==> config.mk <==
export PLATFORM = ihp-sg13g2
export DESIGN_NAME = lock_ctrl_flat
export DESIGN_NICKNAME = d
export VERILOG_FILES = /design/src/rtl/lock_ctrl_if.sv /design/src/rtl/lock_ctrl.sv /design/src/flat_wrapper.sv
export SDC_FILE = /design/constraint.sdc
export NUM_CORES = 1
export LEC_CHECK = 0
export BUFFER_PORTS_ARGS = -buffer_cell sg13g2_buf_4
export CAP_MARGIN = 20
export CORE_MARGIN = 20
export CORE_UTILIZATION = 53
export DETAILED_ROUTE_END_ITERATION = 12
export GPL_TIMING_DRIVEN = 0
export MAX_ROUTING_LAYER = Metal4
export PLACE_DENSITY = 0.84
export RECOVER_POWER = 50
export SLEW_MARGIN = 20
export SYNTH_ARGS = -nofsm -noshare
export SYNTH_HDL_FRONTEND = slang
export SYNTH_SLANG_ARGS = --single-unit
export TNS_END_PERCENT = 50
==> constraint.sdc <==
create_clock -name clk -period 1.2 [get_ports clk]
set_clock_uncertainty 0.15 [all_clocks]
set_input_delay 0.06 -clock clk [delete_from_list [all_inputs] [get_ports clk]]
set_output_delay 0.06 -clock clk [all_outputs]
set_load 0.01 [all_outputs]
==> src/rtl/lock_ctrl_if.sv <==
// Keypad strobes in, lock status out; clk and reset stay outside the bundle.
interface lock_ctrl_if;
  logic       key_valid;
  logic [3:0] key_digit;
  logic       key_enter;
  logic       key_clear;
  logic       prog_en;
  logic [2:0] state;
  logic       unlock;
  logic       lockout;
  logic [2:0] digit_cnt;
  logic [1:0] fail_cnt;
  logic       prog_done;

  modport master (
    output key_valid, key_digit, key_enter, key_clear, prog_en,
    input  state, unlock, lockout, digit_cnt, fail_cnt, prog_done
  );

  modport slave (
    input  key_valid, key_digit, key_enter, key_clear, prog_en,
    output state, unlock, lockout, digit_cnt, fail_cnt, prog_done
  );
endinterface

==> src/rtl/lock_ctrl.sv <==
// Keypad code lock: digit entry, code compare, retry lockout, in-place reprogramming.
//   state    | meaning
//   LOCKED   | waiting for the first digit
//   INPUT    | collecting digits, inactivity timeout running
//   VERIFY   | single-cycle compare of entry against stored code
//   ERROR    | wrong-code penalty dwell, strobes ignored
//   UNLOCKED | open, auto-relock after dwell, code may be reprogrammed
//   LOCKOUT  | too many consecutive failures, strobes ignored
module lock_ctrl #(
  parameter int                    CODE_LEN       = 4,
  parameter logic [4*CODE_LEN-1:0] DEFAULT_CODE   = 16'h1234,
  parameter int                    MAX_TRIES      = 3,
  parameter int                    ERR_CYCLES     = 4,
  parameter int                    LOCKOUT_CYCLES = 16,
  parameter int                    UNLOCK_CYCLES  = 20,
  parameter int                    IDLE_CYCLES    = 10
) (
  input  logic       clk,
  input  logic       reset,
  lock_ctrl_if.slave bus
);

  localparam int BUF_W = 4 * CODE_LEN;

  function automatic int max_of(input int a, input int b);
    return (a > b) ? a : b;
  endfunction

  localparam int MAX_DWELL = max_of(max_of(ERR_CYCLES, LOCKOUT_CYCLES),
                                    max_of(UNLOCK_CYCLES, IDLE_CYCLES));
  // The timer is loaded with dwell-1 and left on reaching zero.
  localparam int TW = (MAX_DWELL > 1) ? $clog2(MAX_DWELL) : 1;

  localparam logic [TW-1:0] T_ERR     = TW'(ERR_CYCLES - 1);
  localparam logic [TW-1:0] T_LOCKOUT = TW'(LOCKOUT_CYCLES - 1);
  localparam logic [TW-1:0] T_UNLOCK  = TW'(UNLOCK_CYCLES - 1);
  localparam logic [TW-1:0] T_IDLE    = TW'(IDLE_CYCLES - 1);
  localparam logic [2:0]    FULL_CNT  = 3'(CODE_LEN);

  typedef enum logic [2:0] {
    S_LOCKED   = 3'b000,
    S_INPUT    = 3'b001,
    S_VERIFY   = 3'b010,
    S_ERROR    = 3'b011,
    S_UNLOCKED = 3'b100,
    S_LOCKOUT  = 3'b101
  } state_t;

  state_t           state_q;
  logic [2:0]       digit_cnt_q;
  logic [1:0]       fail_cnt_q;
  logic [BUF_W-1:0] buffer_q;
  logic [BUF_W-1:0] code_q;
  logic [TW-1:0]    timer_q;
  logic             prog_done_q;

  logic       digit_full;
  logic       code_match;
  logic       timer_done;
  logic [1:0] fail_inc;
  logic       last_try;

  assign digit_full = (digit_cnt_q == FULL_CNT);
  assign code_match = digit_full && (buffer_q == code_q);
  assign timer_done = (timer_q == '0);
  assign fail_inc   = fail_cnt_q + 2'd1;
  assign last_try   = (int'(fail_inc) == MAX_TRIES);

  always_ff @(posedge clk or negedge reset) begin
    if (!reset) begin
      state_q     <= S_LOCKED;
      digit_cnt_q <= '0;
      fail_cnt_q  <= '0;
      buffer_q    <= '0;
      timer_q     <= '0;
      prog_done_q <= 1'b0;
      code_q      <= DEFAULT_CODE;
    end else begin
      prog_done_q <= 1'b0;
      case (state_q)
        S_LOCKED: begin
          if (bus.key_valid && !bus.key_clear && !bus.key_enter) begin
            buffer_q    <= BUF_W'({buffer_q, bus.key_digit});
            digit_cnt_q <= 3'd1;
            timer_q     <= T_IDLE;
            state_q     <= S_INPUT;
          end
        end
        S_INPUT: begin
          if (bus.key_clear) begin
            digit_cnt_q <= '0;
            timer_q     <= '0;
            state_q     <= S_LOCKED;
          end else if (bus.key_enter) begin
            timer_q <= '0;
            state_q <= S_VERIFY;
          end else if (bus.key_valid) begin
            if (!digit_full) begin
              buffer_q    <= BUF_W'({buffer_q, bus.key_digit});
              digit_cnt_q <= digit_cnt_q + 3'd1;
            end
            timer_q <= T_IDLE;
          end else if (timer_done) begin
            digit_cnt_q <= '0;
            state_q     <= S_LOCKED;
          end else begin
            timer_q <= timer_q - TW'(1);
          end
        end
        S_VERIFY: begin
          digit_cnt_q <= '0;
          if (code_match) begin
            fail_cnt_q <= '0;
            timer_q    <= T_UNLOCK;
            state_q    <= S_UNLOCKED;
          end else if (last_try) begin
            fail_cnt_q <= fail_inc;
            timer_q    <= T_LOCKOUT;
            state_q    <= S_LOCKOUT;
          end else begin
            fail_cnt_q <= fail_inc;
            timer_q    <= T_ERR;
            state_q    <= S_ERROR;
          end
        end
        S_ERROR: begin
          if (timer_done) state_q <= S_LOCKED;
          else            timer_q <= timer_q - TW'(1);
        end
        S_LOCKOUT: begin
          if (timer_done) begin
            fail_cnt_q <= '0;
            state_q    <= S_LOCKED;
          end else begin
            timer_q <= timer_q - TW'(1);
          end
        end
        S_UNLOCKED: begin
          // Dwell countdown first; strobes below may override it.
          if (timer_done) begin
            digit_cnt_q <= '0;
            state_q     <= S_LOCKED;
          end else begin
            timer_q <= timer_q - TW'(1);
          end
          if (bus.key_clear) begin
            digit_cnt_q <= '0;
            timer_q     <= '0;
            state_q     <= S_LOCKED;
          end else if (bus.key_enter) begin
            digit_cnt_q <= '0;
            if (bus.prog_en && digit_full) begin
              code_q      <= buffer_q;
              prog_done_q <= 1'b1;
              timer_q     <= T_UNLOCK;
              state_q     <= S_UNLOCKED;
            end
          end else if (bus.key_valid) begin
            if (!digit_full) begin
              buffer_q    <= BUF_W'({buffer_q, bus.key_digit});
              digit_cnt_q <= digit_cnt_q + 3'd1;
            end
            timer_q <= T_UNLOCK;
            state_q <= S_UNLOCKED;
          end
        end
        default: begin
          digit_cnt_q <= '0;
          timer_q     <= '0;
          state_q     <= S_LOCKED;
        end
      endcase
    end
  end

  assign bus.state     = state_q;
  assign bus.unlock    = (state_q == S_UNLOCKED);
  assign bus.lockout   = (state_q == S_LOCKOUT);
  assign bus.digit_cnt = digit_cnt_q;
  assign bus.fail_cnt  = fail_cnt_q;
  assign bus.prog_done = prog_done_q;

endmodule

==> src/flat_wrapper.sv <==
// flat-port wrapper written by rule: the top's interface ports become plain ports
module lock_ctrl_flat 
#(
  parameter int                    CODE_LEN       = 4,
  parameter logic [4*CODE_LEN-1:0] DEFAULT_CODE   = 16'h1234,
  parameter int                    MAX_TRIES      = 3,
  parameter int                    ERR_CYCLES     = 4,
  parameter int                    LOCKOUT_CYCLES = 16,
  parameter int                    UNLOCK_CYCLES  = 20,
  parameter int                    IDLE_CYCLES    = 10
)
  (clk, reset, bus_key_valid, bus_key_digit, bus_key_enter, bus_key_clear, bus_prog_en, bus_state, bus_unlock, bus_lockout, bus_digit_cnt, bus_fail_cnt, bus_prog_done);
  lock_ctrl_if bus_i ();
  input  logic clk;
  input  logic reset;
  input wire logic [$bits(bus_i.key_valid)-1:0] bus_key_valid;
  input wire logic [$bits(bus_i.key_digit)-1:0] bus_key_digit;
  input wire logic [$bits(bus_i.key_enter)-1:0] bus_key_enter;
  input wire logic [$bits(bus_i.key_clear)-1:0] bus_key_clear;
  input wire logic [$bits(bus_i.prog_en)-1:0] bus_prog_en;
  output wire logic [$bits(bus_i.state)-1:0] bus_state;
  output wire logic [$bits(bus_i.unlock)-1:0] bus_unlock;
  output wire logic [$bits(bus_i.lockout)-1:0] bus_lockout;
  output wire logic [$bits(bus_i.digit_cnt)-1:0] bus_digit_cnt;
  output wire logic [$bits(bus_i.fail_cnt)-1:0] bus_fail_cnt;
  output wire logic [$bits(bus_i.prog_done)-1:0] bus_prog_done;
  assign bus_i.key_valid = bus_key_valid;
  assign bus_i.key_digit = bus_key_digit;
  assign bus_i.key_enter = bus_key_enter;
  assign bus_i.key_clear = bus_key_clear;
  assign bus_i.prog_en = bus_prog_en;
  assign bus_state = bus_i.state;
  assign bus_unlock = bus_i.unlock;
  assign bus_lockout = bus_i.lockout;
  assign bus_digit_cnt = bus_i.digit_cnt;
  assign bus_fail_cnt = bus_i.fail_cnt;
  assign bus_prog_done = bus_i.prog_done;
  lock_ctrl #(.CODE_LEN(CODE_LEN), .DEFAULT_CODE(DEFAULT_CODE), .MAX_TRIES(MAX_TRIES), .ERR_CYCLES(ERR_CYCLES), .LOCKOUT_CYCLES(LOCKOUT_CYCLES), .UNLOCK_CYCLES(UNLOCK_CYCLES), .IDLE_CYCLES(IDLE_CYCLES)) u_core (.clk(clk), .reset(reset), .bus(bus_i));
endmodule
==> flow_summary.yaml, run 1 <==
status:
  outcome: "complete, but fails checks"
  violations: "setup timing"
floorplanning:
  rows: 23
  io_pins: 21
  design.core.area_mm2: 0.00789
  die_w_um: 131
  initial_core_util: 0.560
  tap_cells: 0
  die_h_um: 131
  die_area_mm2: 0.0172
timing:
  grt_setup_unrepaired: "yes"
  min_period_ns: 1.37
  fmax_mhz: 730
  drv_fanout: 0
  maxSlewHeadroom: 0.903
  drv_slew: 0
  fin_crit_sh: 1.14
  setup_ws_ns: -0.169
  tightest_slew_ns: 0.244
  whs_ns: 0.0356
  final_hold_viol_count: 0
  setup-violations-final: 46
  setup_tns_ns: -3.25
cells_and_area:
  stdcell_count: 346
  final_layout_size_suffix_gt1_frac: 0.277
  n_antenna_cell: 0
  multi_input_area_mm2: 0.00208
  area_growth_pct: 33.0
  final_nets: 351
  ff_latch_area_mm2: 0.00228
  finish.utilization: 0.745
  fillers: 318
critical_path:
  end_kind: "flop"
  criticalPathCategory: "reg -> reg"
  critPathRequiredTime_ns: 1.14
  crit_path_start_kind: "flop"
  worstPathArrival_ns: 1.31
  critPathMaxFanout: 8
global_route:
  antenna_found_initial: 0
  grt_util_all_layers: 0.0993
  grt_max_degree: 9
  grt_pass1_wl_mm: 13.9
  overflow: 0
  first_global_vias: 2115
detailed_routing:
  drc: 0
  drt-total-wl_mm: 8.90
  viasPerCell: 6.26
  dr.pass1.iters: 4
  wl_per_cell_um: 25.7
  drtAntennaViolNets: 0
  drtIter0Drc: 149
  num_vias: 2166
place:
  place.gp.congestion: 0.595
  dpl_worst_slack_ns: -0.594
  placed_cells: 278
  io_buffers: 20
  dp_hpwl_mm: 5.64
logic_synthesis:
  synthTopCellsByArea: "dfrbpq_1, mux2_1, a21oi_1, o21ai_1, xnor2_1"
  synth_area_mm2: 0.00441
  ys_types: 28
  ys_warn_count: 1
  synth-seq-area-share: 0.511
  synth_top_area_cell: "dfrbpq_1"
  ys_ff_latch: 46
  syn_nets: 254
  yosys.area.top_type_share: 0.511
  synthCells: 244
  syn_area_per_cell_um2: 18.1
cts:
  cts_buffer_depth: 2
  cts_tree: "built"
  numCtsBuffers: 9
  clk_latency_ns: 0.23
  clock-sinks: 46
  cts_root_buf: "buf_4"
  clk_pin_slew_ns: 0.05
  htree_levels: 3
pwr:
  power.leakage_nw: 181
  vdd_ir_drop_max_uv: 11500
  powerDensity_mw_per_mm2: 986
hold_path:
  hold_class: "in -> reg"
run:
  maxCapViolations: 0
## registers in the layout, summed over array words and instances (netlist names)
| name | cells |
|---|---|
| u_core.bus.state | 3 |
| u_core.buffer_q | 16 |
| u_core.code_q | 16 |
| u_core.bus.prog_done | 1 |
| u_core.timer_q | 5 |
| u_core.bus.digit_cnt | 3 |
| u_core.bus.fail_cnt | 2 |
## synth_stat cells
cell type and number:
a21oi_1 19, nand3_1 8, and3_1 1, or2_1 1
a22oi_1 6, nor4_1 1, nor3_1 12, nor2_1 18
xnor2_1 11, buf_2 1, a21o_1 4, nand3b_1 1
buf_8 2, nor3_2 1, inv_1 10, nor2b_1 7
xor2_1 5, a221oi_1 1, o21ai_1 18, dfrbpq_1 46
nor2_2 4, buf_4 5, buf_1 1, and2_1 6
nand2_1 15, nand2b_1 6, nand4_1 6, mux2_1 28
## cell families after synthesis
logic type,Yosys count,share of synthesized area
and+or+nand+nor,87,0.173
buffers and inverters,19,0.0432
DFF,46,0.511
muxes,28,0.115
xor gates and xnor gates,16,0.0526
AOI/OAI and AO/OA,48,0.106
## routing by layer
metal	global-route usage	up-vias	routed length, µm
Metal3	0.101	87	3370
Metal4	0.00108	0	446
Metal2	0.195	991	5080
Metal5	-	-	0
Metal1	-	1088	-
## critical path: stages, from the launching register on
cell	delay, ns
dfrbpq_2	0.23
buf_8	0.09
buf_16	0.07
nand2b_1	0.07
o21ai_1	0.16
nand3_1	0.17
a21oi_1	0.12
nor3_1	0.06
a221oi_1	0.10
## power by group
part	total [mW]	internal [mW]	switching, mW
Combinational	2.13	1.12	1.01
Clock	0.679	0.327	0.351
Sequential	2.98	2.70	0.281
## layout make-up
class / instances / share of cell area
multi-input combinational: 179 / 0.354
clock inverter: 2 / 0.00185
inverter: 10 / 0.00989
timing repair buffer: 89 / 0.196
sequential: 46 / 0.388
clock buffer: 14 / 0.0284
buffer: 6 / 0.0216
## timing repair
item,CTS,global route
endpoints found under the hold margin,6,0
resized for setup,57,16
setup endpoints to repair,47,47
pin swaps,16,13
hold buffers,6,0
setup buffers,38,15
## layout by cell type (no fill, tap or decap), types with 6 or more instances in the layout
cell type / netlist / final
buf_4: 5 / 29
nor2b_1: 7 / 7
buf_8: 2 / 11
nor2_1: 18 / 13
nor3_2: 1 / 6
a22oi_1: 6 / 6
o21ai_1: 18 / 18
nand4_1: 6 / 6
nand2_1: 15 / 13
and2_1: 6 / 6
a21oi_1: 19 / 14
dfrbpq_1: 46 / 32
mux2_1: 28 / 28
dlygate4sd3_1: 0 / 6
buf_2: 1 / 10
buf_1: 1 / 48
xnor2_1: 11 / 11
dfrbpq_2: 0 / 14
nor2_2: 4 / 9
inv_1: 10 / 10
nor3_1: 12 / 7
nand3_1: 8 / 8
## worst paths after layout
check | endpoint | slack [ns] | cells past startpoint | startpoint
max | u_core.bus.digit_cnt[0] | -0.17 | 8 | u_core.bus.state[2]
min | u_core.timer_q[0] | 0.04 | 4 | bus_key_valid
max reg2reg | u_core.bus.digit_cnt[0] | -0.17 | 8 | u_core.bus.state[2]
min reg2reg | u_core.code_q[12] | 0.14 | 1 | u_core.buffer_q[12]
max in group asynchronous | u_core.bus.state[1] | 0.44 | 3 | reset
min in group asynchronous | u_core.bus.digit_cnt[0] | 0.14 | 2 | reset
## through the flow
step	instance area (µm²)	total power [mW]
2_1_floorplan	4430	4.02
3_3_place_gp	4720	4.44
3_5_place_dp	4820	4.52
4_1_cts	5690	5.51
5_1_grt	5870	6.08
6_report	5870	5.79
(Power assumes the default switching activity.)
==> run 2, diff against run 1 <==
Settings changed: CELL_PAD_IN_SITES_DETAIL_PLACEMENT set to 1, CELL_PAD_IN_SITES_GLOBAL_PLACEMENT set to 2, CORE_UTILIZATION 53 to 37.
==> run 2 against run 1 <==
Effect of this change:
- the run still ends with setup timing unresolved
- worst hold slack lost 0.015 ns
- first-iteration DRC count shrank 25%
- critical path depth shrank 1
- worst setup slack gained 0.052 ns
- flip-flop and latch count is the same
- sequential power is essentially flat
- combinational power shrank 3%
- largest cell class unchanged
- largest power group unchanged
- highest routed layer unchanged
==> flow_summary.yaml, run 2 (same netlist as run 1, synthesis figures left out) <==
timing:
  min_period_ns: 1.32
  setup_ws_ns: -0.117
  drv_slew: 0
  grt_setup_unrepaired: "yes"
  setup_tns_ns: -2.00
  final_hold_viol_count: 0
  setup-violations-final: 36
  maxSlewHeadroom: 0.896
  fmax_mhz: 759
  tightest_slew_ns: 0.261
  fin_crit_sh: 1.10
  drv_fanout: 0
global_route:
  grt_pass1_wl_mm: 14.1
  grt_max_degree: 9
  first_global_vias: 2164
  grt_util_all_layers: 0.0789
  overflow: 0
  antenna_found_initial: 0
pwr:
  combinationalPowerShare: 0.359
  total_power_mw: 5.72
  power.leakage_nw: 370
  power_frac_clock: 0.120
  vdd_ir_drop_max_uv: 9830
  swShare: 0.282
  p_switching_mw: 1.61
  internal-power_mw: 4.11
  powerDensity_mw_per_mm2: 971
  pwr-share-seq: 0.520
critical_path:
  critPathRequiredTime_ns: 1.14
  critPathMaxStageDelay_ns: 0.20
  cp_slowest_cell: "dfrbpq_2"
  end_kind: "flop"
  crit_path_start_kind: "flop"
  worstPathArrival_ns: 1.26
  critPathMaxFanout: 8
  criticalPathCategory: "reg -> reg"
  path_cells: "buf_4, buf_8, nand2b_1, o21ai_1, buf_1, nand4_1, a221oi_1"
  worstRegToRegCells: 7
cts:
  clk_pin_slew_ns: 0.05
  cts_tree: "built"
  htree_levels: 3
  clock-sinks: 46
  numCtsBuffers: 9
  cts_buffer_depth: 2
  cts_root_buf: "buf_4"
  clk_latency_ns: 0.24
cells_and_area:
  n_antenna_cell: 0
  final_cell_mix: "buf_1, buf_4, mux2_1"
  postLayoutCellArea_mm2: 0.00589
  fillers: 741
  final_common_cell: "buf_1"
  final_nets: 347
  area_growth_pct: 33.5
  stdcell_count: 342
  final_layout_size_suffix_gt1_frac: 0.333
  top_regs: "u_core.buffer_q: 16 flops, u_core.code_q: 16 flops, u_core.timer_q: 5 flops"
hold_path:
  hold_depth: 4
  hold_class: "in -> reg"
detailed_routing:
  wl_per_cell_um: 26.3
  drtAntennaViolNets: 0
  viasPerCell: 5.90
  drc: 0
  drt-total-wl_mm: 8.98
  drtIter0Drc: 112
  num_vias: 2017
  dr.pass1.iters: 4
floorplanning:
  design.core.area_mm2: 0.0115
  die_area_mm2: 0.0223
  initial_core_util: 0.383
  io_pins: 21
  rows: 28
  die_w_um: 149
  die_h_um: 149
  tap_cells: 0
status:
  outcome: "complete, but fails checks"
  violations: "setup timing"
place:
  postPlaceCellArea_mm2: 0.00482
  placed_cells: 278
  place.gp.congestion: 0.592
  dp_hpwl_mm: 6.22
  io_buffers: 20
  dpl_worst_slack_ns: -0.556
run:
  maxCapViolations: 0
## run 2: worst max-delay path: cells and delay by family (launching register included)
| kind | cells | cell delay [ns] |
|---|---|---|
| buffers and inverters | 3 | 0.27 |
| AND/OR/NAND/NOR | 2 | 0.23 |
| AO/OA/AOI/OAI | 2 | 0.32 |
| flip-flops | 1 | 0.20 |
## run 2: metal layers
layer / global-route usage / vias up / routed length [µm]
Metal5: - / - / 0
Metal1: - / 1088 / -
Metal4: 0 / 0 / 70
Metal2: 0.149 / 911 / 5240
Metal3: 0.0858 / 18 / 3670
## run 2: what timing repair did
item | in CTS | in global routing
resized for setup | 68 | 27
pin swaps | 26 | 25
setup endpoints to repair | 47 | 47
hold buffers | 6 | 0
endpoints found under the hold margin | 7 | 0
setup buffers | 38 | 17
## run 2: cell type report
class	count	area, µm²	share of cell area
Buffer	7	127	0.0216
Clock buffer	14	167	0.0283
Clock inverter	2	10.9	0.00185
Inverter	10	56.2	0.00954
Multi-Input combinational cell	179	2120	0.360
Sequential cell	46	2290	0.389
Timing Repair Buffer	84	1120	0.190
## run 2: per-stage QoR
| stage | hold WS, ns | util |
|---|---|---|
| 6_report | 0.0204 | 0.511 |
| 5_1_grt | 0.0101 | 0.511 |
| 4_1_cts | 0.0129 | 0.495 |
| 3_5_place_dp | 0.107 | 0.418 |
| 3_3_place_gp | 0.105 | 0.409 |
| 2_1_floorplan | 0.00701 | - |
## run 2: power by group through the flow
stage | Combinational (mW) | Clock [mW] | Sequential, mW
after floorplan | 1.08 | 0 | 2.95
after global placement | 1.48 | 0 | 3.00
after detailed placement | 1.54 | 0 | 3.01
after CTS | 1.88 | 0.708 | 2.98
after global routing | 2.23 | 0.765 | 3.02
final | 2.06 | 0.687 | 2.98
## run 2: final timing paths
kind                                      from                       to  slack, ns
hold / removal                   bus_key_valid        u_core.timer_q[0]       0.02
hold reg to reg             u_core.buffer_q[2]         u_core.code_q[2]       0.15
setup reg to reg           u_core.bus.state[0]  u_core.bus.digit_cnt[0]      -0.12
setup / recovery           u_core.bus.state[0]  u_core.bus.digit_cnt[0]      -0.12
max in group asynchronous                reset       u_core.buffer_q[8]       0.27
min in group asynchronous                reset        u_core.timer_q[3]       0.05
